--- src/rtl/uart_tx_arbiter_if.sv ---
// Requester and uart_tx handshake bundle for uart_tx_arbiter.
// The slave modport is the arbiter's view; master is the surrounding logic.
interface uart_tx_arbiter_if #(
  parameter int N_REQ = 4
);
  logic [N_REQ-1:0]   i_req_valid;
  logic [8*N_REQ-1:0] i_req_data;
  logic [N_REQ-1:0]   i_req_last;
  logic [N_REQ-1:0]   o_req_ready;
  logic [7:0]         o_tx_data;
  logic               o_tx_valid;
  logic               i_tx_ready;
  logic [N_REQ-1:0]   o_grant;
  logic               o_busy;
  logic               o_timeout;

  modport slave (
    input  i_req_valid, i_req_data, i_req_last, i_tx_ready,
    output o_req_ready, o_tx_data, o_tx_valid, o_grant, o_busy, o_timeout
  );

  modport master (
    output i_req_valid, i_req_data, i_req_last, i_tx_ready,
    input  o_req_ready, o_tx_data, o_tx_valid, o_grant, o_busy, o_timeout
  );
endinterface

--- src/rtl/uart_tx_arbiter.sv ---
// Packet-level round-robin arbiter sharing one uart_tx among N_REQ byte streams,
// with an output holding register and an inactivity watchdog on the owner.
module uart_tx_arbiter #(
  parameter int N_REQ       = 4,
  parameter int TIMEOUT_CYC = 250000
) (
  input logic              i_clk25MHz,
  input logic              i_reset,
  uart_tx_arbiter_if.slave bus
);
  localparam int GW = $clog2(N_REQ);
  localparam int CW = $clog2(TIMEOUT_CYC + 1);

  localparam logic [0:0] ST_IDLE = 1'b0;
  localparam logic [0:0] ST_XFER = 1'b1;

  logic [0:0]       state;
  logic [GW-1:0]    last_grant;
  logic [N_REQ-1:0] grant;
  logic             hold_full;
  logic [7:0]       hold_data;
  logic [CW-1:0]    wd_cnt;
  logic             timeout;

  logic [GW-1:0]    winner;
  logic [GW:0]      cand;
  logic             any_req;
  logic             slot_ready;
  logic             g_valid;
  logic             g_last;
  logic [7:0]       g_data;
  logic             accept;
  logic             idle_tick;
  logic             wd_expire;

  // Walk offsets from the far end inward so the requester nearest to
  // last_grant+1 is written last and wins.
  // NOTE: every variable assigned in always_comb gets a default first, otherwise a latch is inferred.
  always_comb begin
    winner = last_grant;
    cand   = '0;
    for (int i = N_REQ; i >= 1; i--) begin
      cand = (GW+1)'(last_grant) + (GW+1)'(i);
      if (cand >= (GW+1)'(N_REQ)) cand = cand - (GW+1)'(N_REQ);
      if (bus.i_req_valid[cand[GW-1:0]]) winner = cand[GW-1:0];
    end
  end

  assign any_req = |bus.i_req_valid;

  // last_grant doubles as the owner index while in XFER.
  assign g_valid    = bus.i_req_valid[last_grant];
  assign g_last     = bus.i_req_last[last_grant];
  assign g_data     = bus.i_req_data[{last_grant, 3'b000} +: 8];
  assign slot_ready = (state == ST_XFER) && (!hold_full || bus.i_tx_ready);
  assign accept     = slot_ready && g_valid;
  assign idle_tick  = slot_ready && !g_valid;
  // Counter is at LIMIT-1 and this idle cycle would make it reach the limit.
  assign wd_expire  = idle_tick && (wd_cnt == CW'(TIMEOUT_CYC - 1));

  assign bus.o_req_ready = slot_ready ? grant : '0;
  assign bus.o_tx_valid  = hold_full;
  assign bus.o_tx_data   = hold_data;
  assign bus.o_grant     = grant;
  assign bus.o_busy      = (state == ST_XFER) || hold_full;
  assign bus.o_timeout   = timeout;

  // NOTE: sequential state uses non-blocking assignments so every flop samples pre-edge values.
  always_ff @(posedge i_clk25MHz) begin
    if (i_reset) begin
      state      <= ST_IDLE;
      last_grant <= GW'(N_REQ - 1);
      grant      <= '0;
      hold_full  <= 1'b0;
      // NOTE: the data register is reset too because o_tx_data must read 0 out of reset.
      hold_data  <= 8'h00;
      wd_cnt     <= '0;
      timeout    <= 1'b0;
    end else begin
      timeout <= 1'b0;

      if (accept) begin
        hold_data <= g_data;
        hold_full <= 1'b1;
      end else if (hold_full && bus.i_tx_ready) begin
        hold_full <= 1'b0;
      end

      if (state == ST_IDLE) begin
        wd_cnt <= '0;
        if (any_req) begin
          state      <= ST_XFER;
          last_grant <= winner;
          grant      <= N_REQ'(1) << winner;
        end
      end else begin
        if (accept) begin
          wd_cnt <= '0;
          if (g_last) begin
            state <= ST_IDLE;
            grant <= '0;
          end
        end else if (wd_expire) begin
          // Offender stays in last_grant so it is searched last next round.
          state   <= ST_IDLE;
          grant   <= '0;
          wd_cnt  <= '0;
          timeout <= 1'b1;
        end else if (idle_tick) begin
          wd_cnt <= wd_cnt + CW'(1);
        end
      end
    end
  end
endmodule
--- src/flat_wrapper.sv ---
// flat-port wrapper written by rule: the top's interface ports become plain ports
module uart_tx_arbiter_flat 
#(
  parameter int N_REQ       = 4,
  parameter int TIMEOUT_CYC = 250000
)
  (i_clk25MHz, i_reset, bus_i_req_valid, bus_i_req_data, bus_i_req_last, bus_i_tx_ready, bus_o_req_ready, bus_o_tx_data, bus_o_tx_valid, bus_o_grant, bus_o_busy, bus_o_timeout);
  uart_tx_arbiter_if #(.N_REQ(N_REQ)) bus_i ();
  input logic i_clk25MHz;
  input logic i_reset;
  input wire logic [$bits(bus_i.i_req_valid)-1:0] bus_i_req_valid;
  input wire logic [$bits(bus_i.i_req_data)-1:0] bus_i_req_data;
  input wire logic [$bits(bus_i.i_req_last)-1:0] bus_i_req_last;
  input wire logic [$bits(bus_i.i_tx_ready)-1:0] bus_i_tx_ready;
  output wire logic [$bits(bus_i.o_req_ready)-1:0] bus_o_req_ready;
  output wire logic [$bits(bus_i.o_tx_data)-1:0] bus_o_tx_data;
  output wire logic [$bits(bus_i.o_tx_valid)-1:0] bus_o_tx_valid;
  output wire logic [$bits(bus_i.o_grant)-1:0] bus_o_grant;
  output wire logic [$bits(bus_i.o_busy)-1:0] bus_o_busy;
  output wire logic [$bits(bus_i.o_timeout)-1:0] bus_o_timeout;
  assign bus_i.i_req_valid = bus_i_req_valid;
  assign bus_i.i_req_data = bus_i_req_data;
  assign bus_i.i_req_last = bus_i_req_last;
  assign bus_i.i_tx_ready = bus_i_tx_ready;
  assign bus_o_req_ready = bus_i.o_req_ready;
  assign bus_o_tx_data = bus_i.o_tx_data;
  assign bus_o_tx_valid = bus_i.o_tx_valid;
  assign bus_o_grant = bus_i.o_grant;
  assign bus_o_busy = bus_i.o_busy;
  assign bus_o_timeout = bus_i.o_timeout;
  uart_tx_arbiter #(.N_REQ(N_REQ), .TIMEOUT_CYC(TIMEOUT_CYC)) u_core (.i_clk25MHz(i_clk25MHz), .i_reset(i_reset), .bus(bus_i));
endmodule
--- config.mk ---
export PLATFORM = ihp-sg13g2
export DESIGN_NAME = uart_tx_arbiter_flat
export DESIGN_NICKNAME = d
export VERILOG_FILES = /design/src/rtl/uart_tx_arbiter_if.sv /design/src/rtl/uart_tx_arbiter.sv /design/src/flat_wrapper.sv
export SDC_FILE = /design/constraint.sdc
export NUM_CORES = 1
export LEC_CHECK = 0
export BUFFER_PORTS_ARGS = -buffer_cell sg13g2_buf_2
export CAP_MARGIN = 40
export CORE_MARGIN = 25
export CORE_UTILIZATION = 40
export CTS_BUF_LIST = sg13g2_buf_8
export DETAILED_ROUTE_END_ITERATION = 8
export GPL_ROUTABILITY_DRIVEN = 0
export PLACE_DENSITY_LB_ADDON = 0.08
export SLEW_MARGIN = 25
export SYNTH_ARGS = -nofsm -noshare
export SYNTH_HDL_FRONTEND = slang
export SYNTH_SLANG_ARGS = --single-unit
export TNS_END_PERCENT = 100
--- constraint.sdc ---
create_clock -name i_clk25MHz -period 1.5 [get_ports i_clk25MHz]
set_input_delay 0.45 -clock i_clk25MHz [delete_from_list [all_inputs] [get_ports i_clk25MHz]]
set_output_delay 0.45 -clock i_clk25MHz [all_outputs]
set_load 0.05 [all_outputs]
======== After elaboration in Yosys (flattened, before gate mapping) ========
Index checks and enable logic that the tools add are counted.
word-level totals
  bits in registers ....................... 35
  bits of input ports ..................... 43
  output and inout port bits .............. 19
  word-level logic and storage cells ...... 81
cells by class
  add/subtract/negate cells ............... 9
  order comparisons ....................... 9
  eq/ne operators ......................... 3
  shift operators ......................... 2
  multiplexer cells ....................... 34
  bitwise logic cells ..................... 1
  reduce and logical (&&, ||, !) cells .... 16
operators by type and width
  operator                                            number
  indexed part select 32 x 6 -> 8 bit                 1
  two-way mux 4 bit                                   6
  adder 18 x 1 -> 18 bit, second input constant       1
  equality test 18 bit, second input constant         1
  two-way mux 2 bit                                   8
  < comparator 2 x 3 -> 1 bit, second input constant  5
  two-way mux 1 bit                                   14
  binary-select mux 1 bit (select 2 bit)              6
  >= comparator 3 bit, second input constant          4
  OR reduction 4 bit                                  2
  subtractor 2 x 1 -> 2 bit, second input constant    4
  adder 2 x 2 -> 3 bit, second input constant         2
  != test 3 bit, second input constant                2
  logical AND 1 bit                                   5
  nonzero test 2 bit                                  2
  left shift 1 x 2 -> 4 bit, first input constant     1
  adder 2 x 1 -> 3 bit, second input constant         1
  adder 2 x 3 -> 3 bit, second input constant         1
  AND reduction 3 bit                                 1
  OR reduction 3 bit                                  1
  zero test 1 bit                                     2
  logical OR 1 bit                                    2
  AND reduction 2 bit                                 1
  NOT 1 bit                                           1

======== Longest topological paths before layout ========
Gate-level depths: netlist (run 1).
  depth in word-level cells ............... 12
  gate-level depth with buffers ........... 8

======== Worst setup path after synthesis (run 1) ========
Ideal clock, no wire load.
  kind .................................... input-to-reg
  start point ............................. input port bus_i_req_valid[3]
  end point ............................... register u_core.wd_cnt[1]
  library setup time ...................... 0.121 ns
  data arrival time ....................... 1.433 ns
  slack ................................... -0.054 ns
  stages on the path ...................... 6
  buffers on the path ..................... 1
  cell sequence ........................... mux4_1 -> nor4_2 -> nand4_1 -> nand2b_2 -> buf_8 -> nor2_1
on the way
  cells in the longest elaborated chain, start to end .. 6
ends and longest elaborated chain
  item                                         line                    source
  start, declared                              flat_wrapper.sv:11      input wire logic [$bits(bus_i.i_req_valid)-1:0] bus_i_req_valid;
  binary-select mux 1 bit (select 2 bit) (*)   uart_tx_arbiter.sv:52   assign g_valid = bus.i_req_valid[last_grant];
  two-way mux 1 bit (implied by the code) (*)  uart_tx_arbiter.sv:52
  zero test 1 bit                              uart_tx_arbiter.sv:57   assign idle_tick = slot_ready && !g_valid;
  logical AND 1 bit                            uart_tx_arbiter.sv:57
  logical AND 1 bit                            uart_tx_arbiter.sv:59   assign wd_expire = idle_tick && (wd_cnt == CW'(TIMEOUT_CYC - 1));
  OR reduction 4 bit (no line)                 -
  end signal, assigned                         uart_tx_arbiter.sv:110  wd_cnt <= wd_cnt + CW'(1);
  end, declared                                uart_tx_arbiter.sv:22   logic [CW-1:0] wd_cnt;
Every way passes the cells marked *; elsewhere a longest branch is shown, timed or not. The select of a mux whose other input is x is not followed.
A chain may end at the register's enable or synchronous reset.

======== Worst setup path in the final report (run 1) ========
  start point ............................. input port bus_i_tx_ready
  end point ............................... output port bus_o_req_ready[1]
on the way
  cells in the longest elaborated chain, start to end .. 3
ends and longest elaborated chain
  item               line                   source
  start, declared    flat_wrapper.sv:14     input wire logic [$bits(bus_i.i_tx_ready)-1:0] bus_i_tx_ready;
  logical OR 1 bit   uart_tx_arbiter.sv:55  assign slot_ready = (state == ST_XFER) && (!hold_full || bus.i_tx_ready);
  logical AND 1 bit  uart_tx_arbiter.sv:55
  two-way mux 4 bit  uart_tx_arbiter.sv:61  assign bus.o_req_ready = slot_ready ? grant : '0;
  end, declared      flat_wrapper.sv:15     output wire logic [$bits(bus_i.o_req_ready)-1:0] bus_o_req_ready;
Every way passes these cells.

==> results of run 1 <==
## Yosys cell counts (2+ instances only)
| cell type | number |
|---|---|
| a21oi_1 | 16 |
| mux2_1 | 4 |
| nand4_1 | 7 |
| nor4_1 | 7 |
| nor2_1 | 29 |
| buf_8 | 2 |
| mux4_1 | 10 |
| xnor2_1 | 9 |
| or3_1 | 2 |
| and2_1 | 4 |
| and3_1 | 3 |
| inv_1 | 7 |
| nand2b_1 | 6 |
| nand3_1 | 11 |
| nand2_1 | 22 |
| or4_1 | 2 |
| dfrbpq_1 | 35 |
| or2_1 | 3 |
| buf_1 | 8 |
| xor2_1 | 9 |
| nor2b_1 | 5 |
| and4_1 | 3 |
| nor3_1 | 6 |
## power breakdown
| group | internal (W) | switching (W) |
|---|---|---|
| clock | 0.000449 | 0.000261 |
| sequential | 0.00131 | 0.0000175 |
| combinational | 0.000177 | 0.000203 |
## final cells by class
| cell class | instances | area [µm²] | area share, % |
|---|---|---|---|
| Sequential cell | 35 | 1710 | 34.7 |
| Timing Repair Buffer | 88 | 777 | 15.7 |
| Multi-Input combinational cell | 163 | 1910 | 38.8 |
| Inverter | 7 | 38.1 | 0.772 |
| Tie cell | 35 | 254 | 5.15 |
| Clock buffer | 9 | 212 | 4.30 |
| Clock inverter | 5 | 27.2 | 0.551 |
## logic make-up after synthesis
logic type,after synthesis,synth area share (%)
and+or+nand+nor,113,27.1
DFF,35,45.3
AOI/OAI and AO/OA,18,4.41
xor gates and xnor gates,18,6.91
buffers and inverters,18,4.03
muxes,14,12.0
other,1,0.192
## worst min-delay path, stage by stage, from the launching register on
cell and delay [ps]:
dfrbpq_1 170, nand2_1 30, a21oi_1 50
## worst paths after layout
path / startpoint / slack (ps) / to
worst min register to register: u_core.bus.o_tx_data[0] / 290 / u_core.bus.o_tx_data[0]
worst max-delay path: bus_i_tx_ready / 100 / bus_o_req_ready[1]
worst max register to register: u_core.last_grant[1] / 180 / u_core.wd_cnt[10]
worst min-delay path: u_core.bus.o_tx_data[0] / 290 / u_core.bus.o_tx_data[0]
## flip-flops by register name, indices dropped and copies added (netlist names)
register,flops
u_core.bus.o_tx_data,8
u_core.bus.o_timeout,1
u_core.wd_cnt,18
u_core.bus.o_grant,4
u_core.last_grant,2
u_core.state,1
u_core.bus.o_tx_valid,1
## repair_timing
| item | CTS | global route |
|---|---|---|
| setup endpoints to repair | 0 | 3 |
| gates resized for setup | 0 | 1 |
| hold buffers | 0 | 0 |
## through the flow
step | setup slack (ps) | hold WS (ps)
2_1_floorplan | -53.6 | 299
3_3_place_gp | -13.3 | 285
3_5_place_dp | -38.4 | 290
4_1_cts | 47.6 | 298
5_1_grt | 50.2 | 313
6_report | 101 | 295
## per-layer routing
metal,part of all wire (%),vias up,routed length (µm)
Metal1,-,1011,-
Metal2,54,799,4340
Metal3,45,14,3660
Metal4,0.72,0,58
Metal5,0,-,0
==> reports/results.tsv, run 1 <==
stage	metric	value	unit
clocking	CTS Buf Count	9	
synth	yosys warns	1	
grt	Global Route Metal4 Usage	0	%
setup_path	cell mode on critical path	buf_2	
grt	first-pass GRT wire length	12600	µm
flow_run	total of max-cap violations	0	
sta	Final period util	93.3	%
setup_path	WP depth	5	
setup_path	crit-path max FO	4	
placed_design	port bufs	61	
sta	setup violators final	0	
die	Core Box Area	9120	µm²
hold_path	worst min path class	reg2reg	
synth	Main synth FF type	dfrbpq_1	
sta	worst relative slew slack	84.6	%
setup_path	CP cell instances	buf_2 > nor2b_1 > buf_1 > nor3_1 > buf_2	
sta	RSZ-0062 raised after global routing	false	
sta	Fin. Hold Viols	0	
grt	total track usage	5.32	%
sta	min Tclk post-route	1400	ps
synth	area of the mapped netlist	3780	µm²
clocking	clk slew on worst S/H paths	20	ps
clocking	Max clock buf depth	2	
pwr	Peak supply drop	7070	µV
finish	commonest non-fill, non-tap cells in the layout	buf_2, dfrbpq_1, tiehi	
die	Die Y	147	µm
clocking	post-CTS setup buffers	0	
finish	post-route cell area	4940	µm²
synth	top-area cell type share of the netlist area	45.3	%
grt	Metal3 usage in global routing	8.49	%
sta	Fmax	0.715	GHz
clocking	clk root buf	buf_8	
placed_design	DPL Wire Length	6600	µm
finish	Util after Layout	54.1	%
grt	total grt overflow	0	
setup_path	Critical Path Max Stage Delay	150	ps
sta	max-fanout violation count	0	
setup_path	CP Capture Type	primary output	
sta	clock skew	4.04	ps
hold_path	hold path cells	2	
setup_path	Critical Path AT	950	ps
finish	nets@finish	382	
die	n_taps	0	
synth	Yosys cell types	30	
detailed_routing	drt first pass iters	4	
clocking	Skew-Pair Late Insertion Delay	170	ps
sta	final-report max-slew violation count	0	
detailed_routing	via count	1824	
setup_path	slowest cell on the critical path	buf_2	
die	Initial Util	41.5	%
die	FP Rows	25	
finish	Finished Layout Cells	342	
sta	TNS Setup	0	ps
grt	GR Util Metal2	13.3	%
pwr	Power Total	0.00242	W
grt	maximum number of pins on one net before global-route repair	9	
die	IO Pins	62	
die	die width	147	µm
finish	Area Growth Syn to Fin	30.6	%
die	die area	21700	µm²
synth	cell taking the most area after synthesis	dfrbpq_1	
outcome	status	complete, no violations	
setup_path	R2R depth	6	
detailed_routing	Post-Route WL	8060	µm
placed_design	Placement Cell Area	4690	µm²
pwr	Lkg Pwr	282	nW
synth	dominant cells by area after synthesis	dfrbpq_1, mux4_1, nor2_1	
grt	gr busiest metal	Metal2	
detailed_routing	Via-to-Cell Ratio	5.33	
finish	Inserted Diodes	0	
detailed_routing	Routed Antenna Nets	0	
placed_design	Placed Instances	328	
detailed_routing	drt drc	0	
detailed_routing	routed len/inst	23.6	µm
finish	layout cell share with drive strength beyond 1	23.4	%
synth	synthesized instance count	217	
setup_path	CP required	1050	ps
setup_path	crit path buf inv count	3	
setup_path	largest delay contributor family on the critical path	buffers and inverters	
setup_path	Worst setup SP type	input pin	
pwr	power density cells	490	nW/µm²
clocking	TritonCTS clock tree	built	
synth	Avg Cell Area, Syn	17.4	µm²
grt	initial antenna violation count	0	
sta	Worst Tran Pin Value	387	ps
setup_path	Crit Path Category	in2out	
synth	sequential-to-total area share from yosys stat	45.3	%
grt	number of global-route vias before repair	1977	
clocking	Num Clock Sinks	35	
finish	most common cell after layout, fill and taps aside	buf_2	
clocking	htree depth	3	
finish	fill count	536	
synth	Yosys reg bits	35	
detailed_routing	1st-iter DRT viols	127	
(Power assumes the default switching activity.)
==> run 2: changes to the inputs <==
Settings changed: ABC_AREA set to 1.
==> reports/results.tsv, run 2 <==
stage	metric	value	unit	change
grt	total grt overflow	0		unchanged
setup_path	crit-path max FO	4		unchanged
die	die area	21600	µm²	-0.25%
synth	most instantiated cells after synthesis	a21oi_1, dfrbpq_1, inv_1, nand2_1, nor2_1		
finish	Finished Layout Cells	426		+25%
sta	TNS Setup	0	ps	unchanged
placed_design	Placed Instances	406		+24%
sta	max-fanout violation count	0		unchanged
finish	nets@finish	466		+22%
setup_path	R2R depth	11		+5
clocking	Max clock buf depth	2		unchanged
setup_path	reg-to-reg slack, setup	80	ps	-100 ps
die	n_taps	0		unchanged
sta	worst relative slew slack	91.5	%	+7.0 points
setup_path	Setup crit end	u_core.wd_cnt[17]		
clocking	CTS Buf Count	9		unchanged
clocking	htree depth	3		unchanged
synth	Main synth FF type	dfrbpq_1		
synth	top-area cell type share of the netlist area	45.5	%	+0.17 points
placed_design	port bufs	61		unchanged
synth	synthesized instance count	270		+24%
die	FP Rows	25		unchanged
grt	total track usage	5.28	%	-0.037 points
finish	commonest non-fill, non-tap cells in the layout	buf_2, buf_1, inv_1		
finish	Inserted Diodes	0		unchanged
finish	largest register by flop count	u_core.wd_cnt		
sta	Worst Tran Pin Value	213	ps	-174 ps
synth	yosys warns	1		unchanged
die	die width	147	µm	-0.13%
synth	Yosys cell types	27		-10%
finish	most common cell after layout, fill and taps aside	buf_2		
setup_path	crit path buf inv count	1		-2
sta	Final period util	97.5	%	+4.2 points
pwr	Peak supply drop	6170	µV	-13%
die	Core Box Area	9120	µm²	unchanged
setup_path	RR Endpoint	u_core.wd_cnt[17]		
finish	layout cell share with drive strength beyond 1	24.2	%	+0.79 points
clocking	clk root buf	buf_8		
pwr	Power Total	0.00301	W	+24%
synth	Avg Cell Area, Syn	14.0	µm²	-20%
setup_path	Critical Path AT	1510	ps	+560 ps
setup_path	launch point of the worst reg-to-reg path	u_core.wd_cnt[2]		
sta	Fin. Hold Viols	0		unchanged
sta	final-report max-slew violation count	0		unchanged
finish	Area Growth Syn to Fin	40.8	%	
setup_path	largest delay contributor family on the critical path	simple AND/OR/NAND/NOR gates		
sta	min Tclk post-route	1460	ps	+63.5 ps
setup_path	Crit Path Category	in2reg		
die	Die Y	147	µm	-0.13%
sta	Hold Worst Slack	290	ps	-4.90 ps
synth	sequential-to-total area share from yosys stat	45.5	%	+0.17 points
flow_run	total of max-cap violations	0		unchanged
detailed_routing	1st-iter DRT viols	109		-14%
setup_path	CP cell instances	buf_16 > nand2_2 > nand3_1 > nand2_2 > nand2_2 > nor2_2 > nand3_1 > nor3_2 > nand3_1 > nor3_2 > nand2_2 > nand2_2 > nor2b_2		
placed_design	DPL Wire Length	6820	µm	+3.4%
grt	first-pass GRT wire length	12700	µm	+1.3%
synth	most frequent cell after synthesis	a21oi_1		
grt	initial antenna violation count	0		unchanged
setup_path	CP required	1550	ps	+500 ps
pwr	power density cells	567	nW/µm²	+16%
outcome	status	complete, no violations		
pwr	Lkg Pwr	262	nW	-7.2%
hold_path	hold path startpoint	u_core.wd_cnt[10]		
hold_path	worst min path class	reg2reg		
detailed_routing	Via-to-Cell Ratio	4.90		-8.2%
synth	Yosys reg bits	35		unchanged
setup_path	Worst setup SP type	input pin		
setup_path	Critical Path Max Stage Delay	160	ps	about the same
grt	number of global-route vias before repair	2102		+6.3%
detailed_routing	drt drc	0		unchanged
sta	RSZ-0062 raised after global routing	true		
clocking	Skew-Pair Late Insertion Delay	170	ps	about the same
detailed_routing	Routed Antenna Nets	0		unchanged
synth	area of the mapped netlist	3770	µm²	-0.38%
die	IO Pins	62		unchanged
clocking	Num Clock Sinks	35		unchanged
setup_path	WP depth	13		+8
clocking	clk slew on worst S/H paths	30	ps	about the same
setup_path	slowest cell on the critical path	nor3_2		
detailed_routing	routed len/inst	19.5	µm	-17%
synth	dominant cells by area after synthesis	dfrbpq_1, a21oi_1, o21ai_1		
detailed_routing	drt first pass iters	4		unchanged
grt	maximum number of pins on one net before global-route repair	9		unchanged
detailed_routing	via count	2086		+14%
clocking	TritonCTS clock tree	built		
sta	clock skew	2.92	ps	-1.12 ps
sta	setup violators final	0		unchanged
detailed_routing	Post-Route WL	8310	µm	+3.0%
setup_path	cell mode on critical path	nand2_2		
die	Initial Util	41.3	%	-0.16 points
setup_path	CP Capture Type	flop		
clocking	Hold Buf Count CTS	0		unchanged
setup_path	CP Launch Point	bus_i_req_valid[3]		
sta	Fmax	0.684	GHz	-4.3%
finish	number of flip-flops in the largest register	18		unchanged
synth	cell taking the most area after synthesis	dfrbpq_1		
run 2: cell types whose count changed after synthesis, moves of 5 or more:
cell / before / now
nor4_1: 7 / 2
mux4_1: 10 / 0
inv_1: 7 / 34
xor2_1: 9 / 1
nor3_1: 6 / 18
o21ai_1: 1 / 25
a21oi_1: 16 / 37
xnor2_1: 9 / 2
run 2: per-layer routing:
metal	global-route usage, %	wire length, µm
Metal2	13.6	4770
Metal3	8.14	3410
Metal4	0	124
Metal5	0	0
run 2: how the worst min path moves through the flow:
stage	to	slack (ps)	cells after the start
floorplan	u_core.wd_cnt[10]	270	2
global placement	u_core.wd_cnt[10]	280	2
detailed placement	u_core.wd_cnt[10]	290	2
CTS	u_core.wd_cnt[10]	300	2
global route	u_core.wd_cnt[10]	320	2
finish	u_core.wd_cnt[10]	290	2
run 2: where the power goes:
| part | internal, W | switching, W | total, W |
|---|---|---|---|
| combinational | 0.000336 | 0.000527 | 0.000864 |
| clock | 0.000449 | 0.000259 | 0.000708 |
| sequential | 0.00139 | 0.0000478 | 0.00144 |
run 2: timing repair:
item,4_1_cts,5_1_grt
pin swaps,0,11
gates resized for setup,1,24
setup buffers,0,7
setup endpoints to repair,1,14
run 2: final cells by class:
type | count | area [µm²]
clock buffers | 9 | 212
clock inverters | 5 | 27.2
fillers | 539 | 3820
inverters | 36 | 205
multi-input cells | 190 | 1860
flip-flops and latches | 35 | 1720
tie cells | 35 | 254
repair buffers | 116 | 1030
run 2: cell families (layout without fill, tap and decap cells):
| family | count (synthesis) | count (layout) | share of synthesized area, % |
|---|---|---|---|
| AOI/OAI and AO/OA | 63 | 63 | 15.3 |
| xor gates and xnor gates | 3 | 3 | 1.16 |
| buffers and inverters | 44 | 166 | 6.94 |
| DFF | 35 | 35 | 45.5 |
| muxes | 8 | 8 | 3.85 |
| other | 1 | 35 | 0.193 |
| and+or+nand+nor | 116 | 116 | 27.0 |
run 2: per-stage QoR:
stage	utilization, %	setup slack, ps	cell area (µm²)
after floorplan	-	-127	4020
after global placement	53.4	-118	4870
after detailed placement	53.4	-170	4870
after CTS	56.1	4.60	5110
after global routing	58.1	-63.4	5300
final	58.1	37.3	5300
run 2: worst min-delay path, delay by kind of cell (launching register included):
family           cells  cell delay (ps)
AND/OR/NAND/NOR      1               40
flip-flops           1              170
AO/OA/AOI/OAI        1               40
==> run 3: changes to the inputs <==
Settings changed: PLACE_DENSITY set to 0.62, PLACE_DENSITY_LB_ADDON 0.08 to unset.
==> reports/results.tsv, run 3 (synthesis results as in run 2) <==
stage	metric	value	unit	change
sta	Final period util	99.6	%	+2.1 points
clocking	Num Clock Sinks	35		unchanged
finish	Area Growth Syn to Fin	39.8	%	
clocking	htree depth	3		unchanged
grt	maximum number of pins on one net before global-route repair	9		unchanged
sta	clock skew	3.21	ps	+0.293 ps
pwr	Lkg Pwr	260	nW	-0.67%
setup_path	reg-to-reg slack, setup	70	ps	about the same
finish	number of flip-flops in the largest register	18		unchanged
detailed_routing	routed len/inst	20.4	µm	+4.8%
sta	setup violators final	0		unchanged
sta	min Tclk post-route	1490	ps	+31.5 ps
die	FP Rows	25		unchanged
grt	initial antenna violation count	0		unchanged
setup_path	Critical Path AT	1540	ps	+30 ps
outcome	status	complete, no violations		
placed_design	Placement Cell Area	4860	µm²	-0.15%
hold_path	worst min path class	reg2reg		
finish	largest register by flop count	u_core.wd_cnt		
placed_design	DPL Wire Length	7190	µm	+5.5%
detailed_routing	Post-Route WL	8640	µm	+4.0%
finish	commonest non-fill, non-tap cells in the layout	buf_2, buf_1, inv_1		
finish	Util after Layout	57.8	%	-0.38 points
clocking	Hold Buf Count CTS	0		unchanged
clocking	clk root buf	buf_8		
clocking	CTS Buf Count	9		unchanged
finish	layout cell share with drive strength beyond 1	24.1	%	-0.065 points
sta	Worst Tran Pin Value	246	ps	+33.2 ps
detailed_routing	drt drc	0		unchanged
clocking	clk slew on worst S/H paths	30	ps	about the same
setup_path	crit-path max FO	4		unchanged
clocking	TritonCTS clock tree	built		
die	IO Pins	62		unchanged
grt	total track usage	5.49	%	+0.21 points
detailed_routing	via count	2122		+1.7%
sta	Fmax	0.669	GHz	-2.1%
sta	worst relative slew slack	90.2	%	-1.3 points
finish	most common cell after layout, fill and taps aside	buf_2		
detailed_routing	Metal4 wire length	157	µm	+27%
sta	final-report max-slew violation count	0		unchanged
grt	total grt overflow	0		unchanged
die	Initial Util	41.3	%	unchanged
die	die width	147	µm	unchanged
grt	first-pass GRT wire length	13200	µm	+3.8%
detailed_routing	Routed Antenna Nets	0		unchanged
detailed_routing	1st-iter DRT viols	80		-27%
die	Core Box Area	9120	µm²	unchanged
die	Die Y	147	µm	unchanged
placed_design	Placed Instances	404		-0.49%
die	n_taps	0		unchanged
detailed_routing	wl on Metal2	5350	µm	+12%
setup_path	CP Capture Type	flop		
detailed_routing	Via-to-Cell Ratio	5.02		+2.4%
sta	Hold Worst Slack	307	ps	+17.0 ps
finish	Inserted Diodes	0		unchanged
finish	Finished Layout Cells	423		-0.70%
setup_path	Worst setup SP type	input pin		
sta	Fin. Hold Viols	0		unchanged
detailed_routing	wire length on Metal3	3130	µm	-8.2%
flow_run	total of max-cap violations	0		unchanged
detailed_routing	drt first pass iters	4		unchanged
sta	TNS Setup	0	ps	unchanged
placed_design	port bufs	61		unchanged
pwr	power density cells	570	nW/µm²	+0.51%
finish	nets@finish	463		-0.64%
clocking	Max clock buf depth	2		unchanged
grt	number of global-route vias before repair	2171		+3.3%
finish	post-route cell area	5270	µm²	-0.65%
setup_path	Crit Path Category	in2reg		
sta	max-fanout violation count	0		unchanged
sta	RSZ-0062 raised after global routing	true		
pwr	Peak supply drop	7340	µV	+19%
die	die area	21600	µm²	unchanged
setup_path	CP required	1550	ps	about the same
clocking	Skew-Pair Late Insertion Delay	170	ps	about the same
-- run 3: worst paths after layout --
| check | cells past startpoint | start | to |
|---|---|---|---|
| min | 2 | u_core.wd_cnt[10] | u_core.wd_cnt[10] |
| max reg2reg | 13 | u_core.last_grant[0] | u_core.wd_cnt[17] |
| max | 13 | bus_i_req_valid[0] | u_core.wd_cnt[17] |
| min reg2reg | 2 | u_core.wd_cnt[10] | u_core.wd_cnt[10] |
-- run 3: where the power goes --
group / switching [W] / internal (W) / total (W)
Combinational: 0.000531 / 0.000329 / 0.000860
Sequential: 0.0000447 / 0.00139 / 0.00143
Clock: 0.000261 / 0.000449 / 0.000711
Total: 0.000837 / 0.00217 / 0.00300
-- run 3: through the flow --
step / setup slack, ps / power (W)
after detailed placement: -182 / 0.00227
after global routing: -39.1 / 0.00316
after global placement: -127 / 0.00225
after CTS: 6.94 / 0.00300
final: 5.81 / 0.00300
after floorplan: -127 / 0.00199
-- run 3: timing repair --
item / 4_1_cts / 5_1_grt
endpoints found under the setup margin: 1 / 13
cloned: 0 / 0
pin swaps: 0 / 3
setup buffers: 0 / 5
gates resized for setup: 1 / 23
-- run 3: per-layer routing --
metal | global-route usage (%) | vias to the layer above | share of wire, %
Metal3 | 7.36 | 20 | 36
Metal5 | 0 | - | 0
Metal4 | 0 | 0 | 1.8
Metal2 | 15.6 | 900 | 62
Metal1 | - | 1202 | -
-- run 3: layout make-up --
| type | instances | area [µm²] |
|---|---|---|
| timing repair buffer | 113 | 1010 |
| inverter | 36 | 205 |
| tie | 35 | 254 |
| fill | 555 | 3850 |
| sequential | 35 | 1720 |
| clock inverter | 5 | 27.2 |
| clock buffer | 9 | 212 |
| multi-input combinational | 190 | 1830 |
-- run 3: critical path: stages --
cell     delay [ps]
buf_2            60
nand2_1          60
nand3_1          90
nand2_2          60
nand2_2          60
nor2_2           60
nand3_1         120
nor3_2          100
nand3_1         130
nor3_2          160
nand2_2          80
nand2_2          40
nor2b_2          90
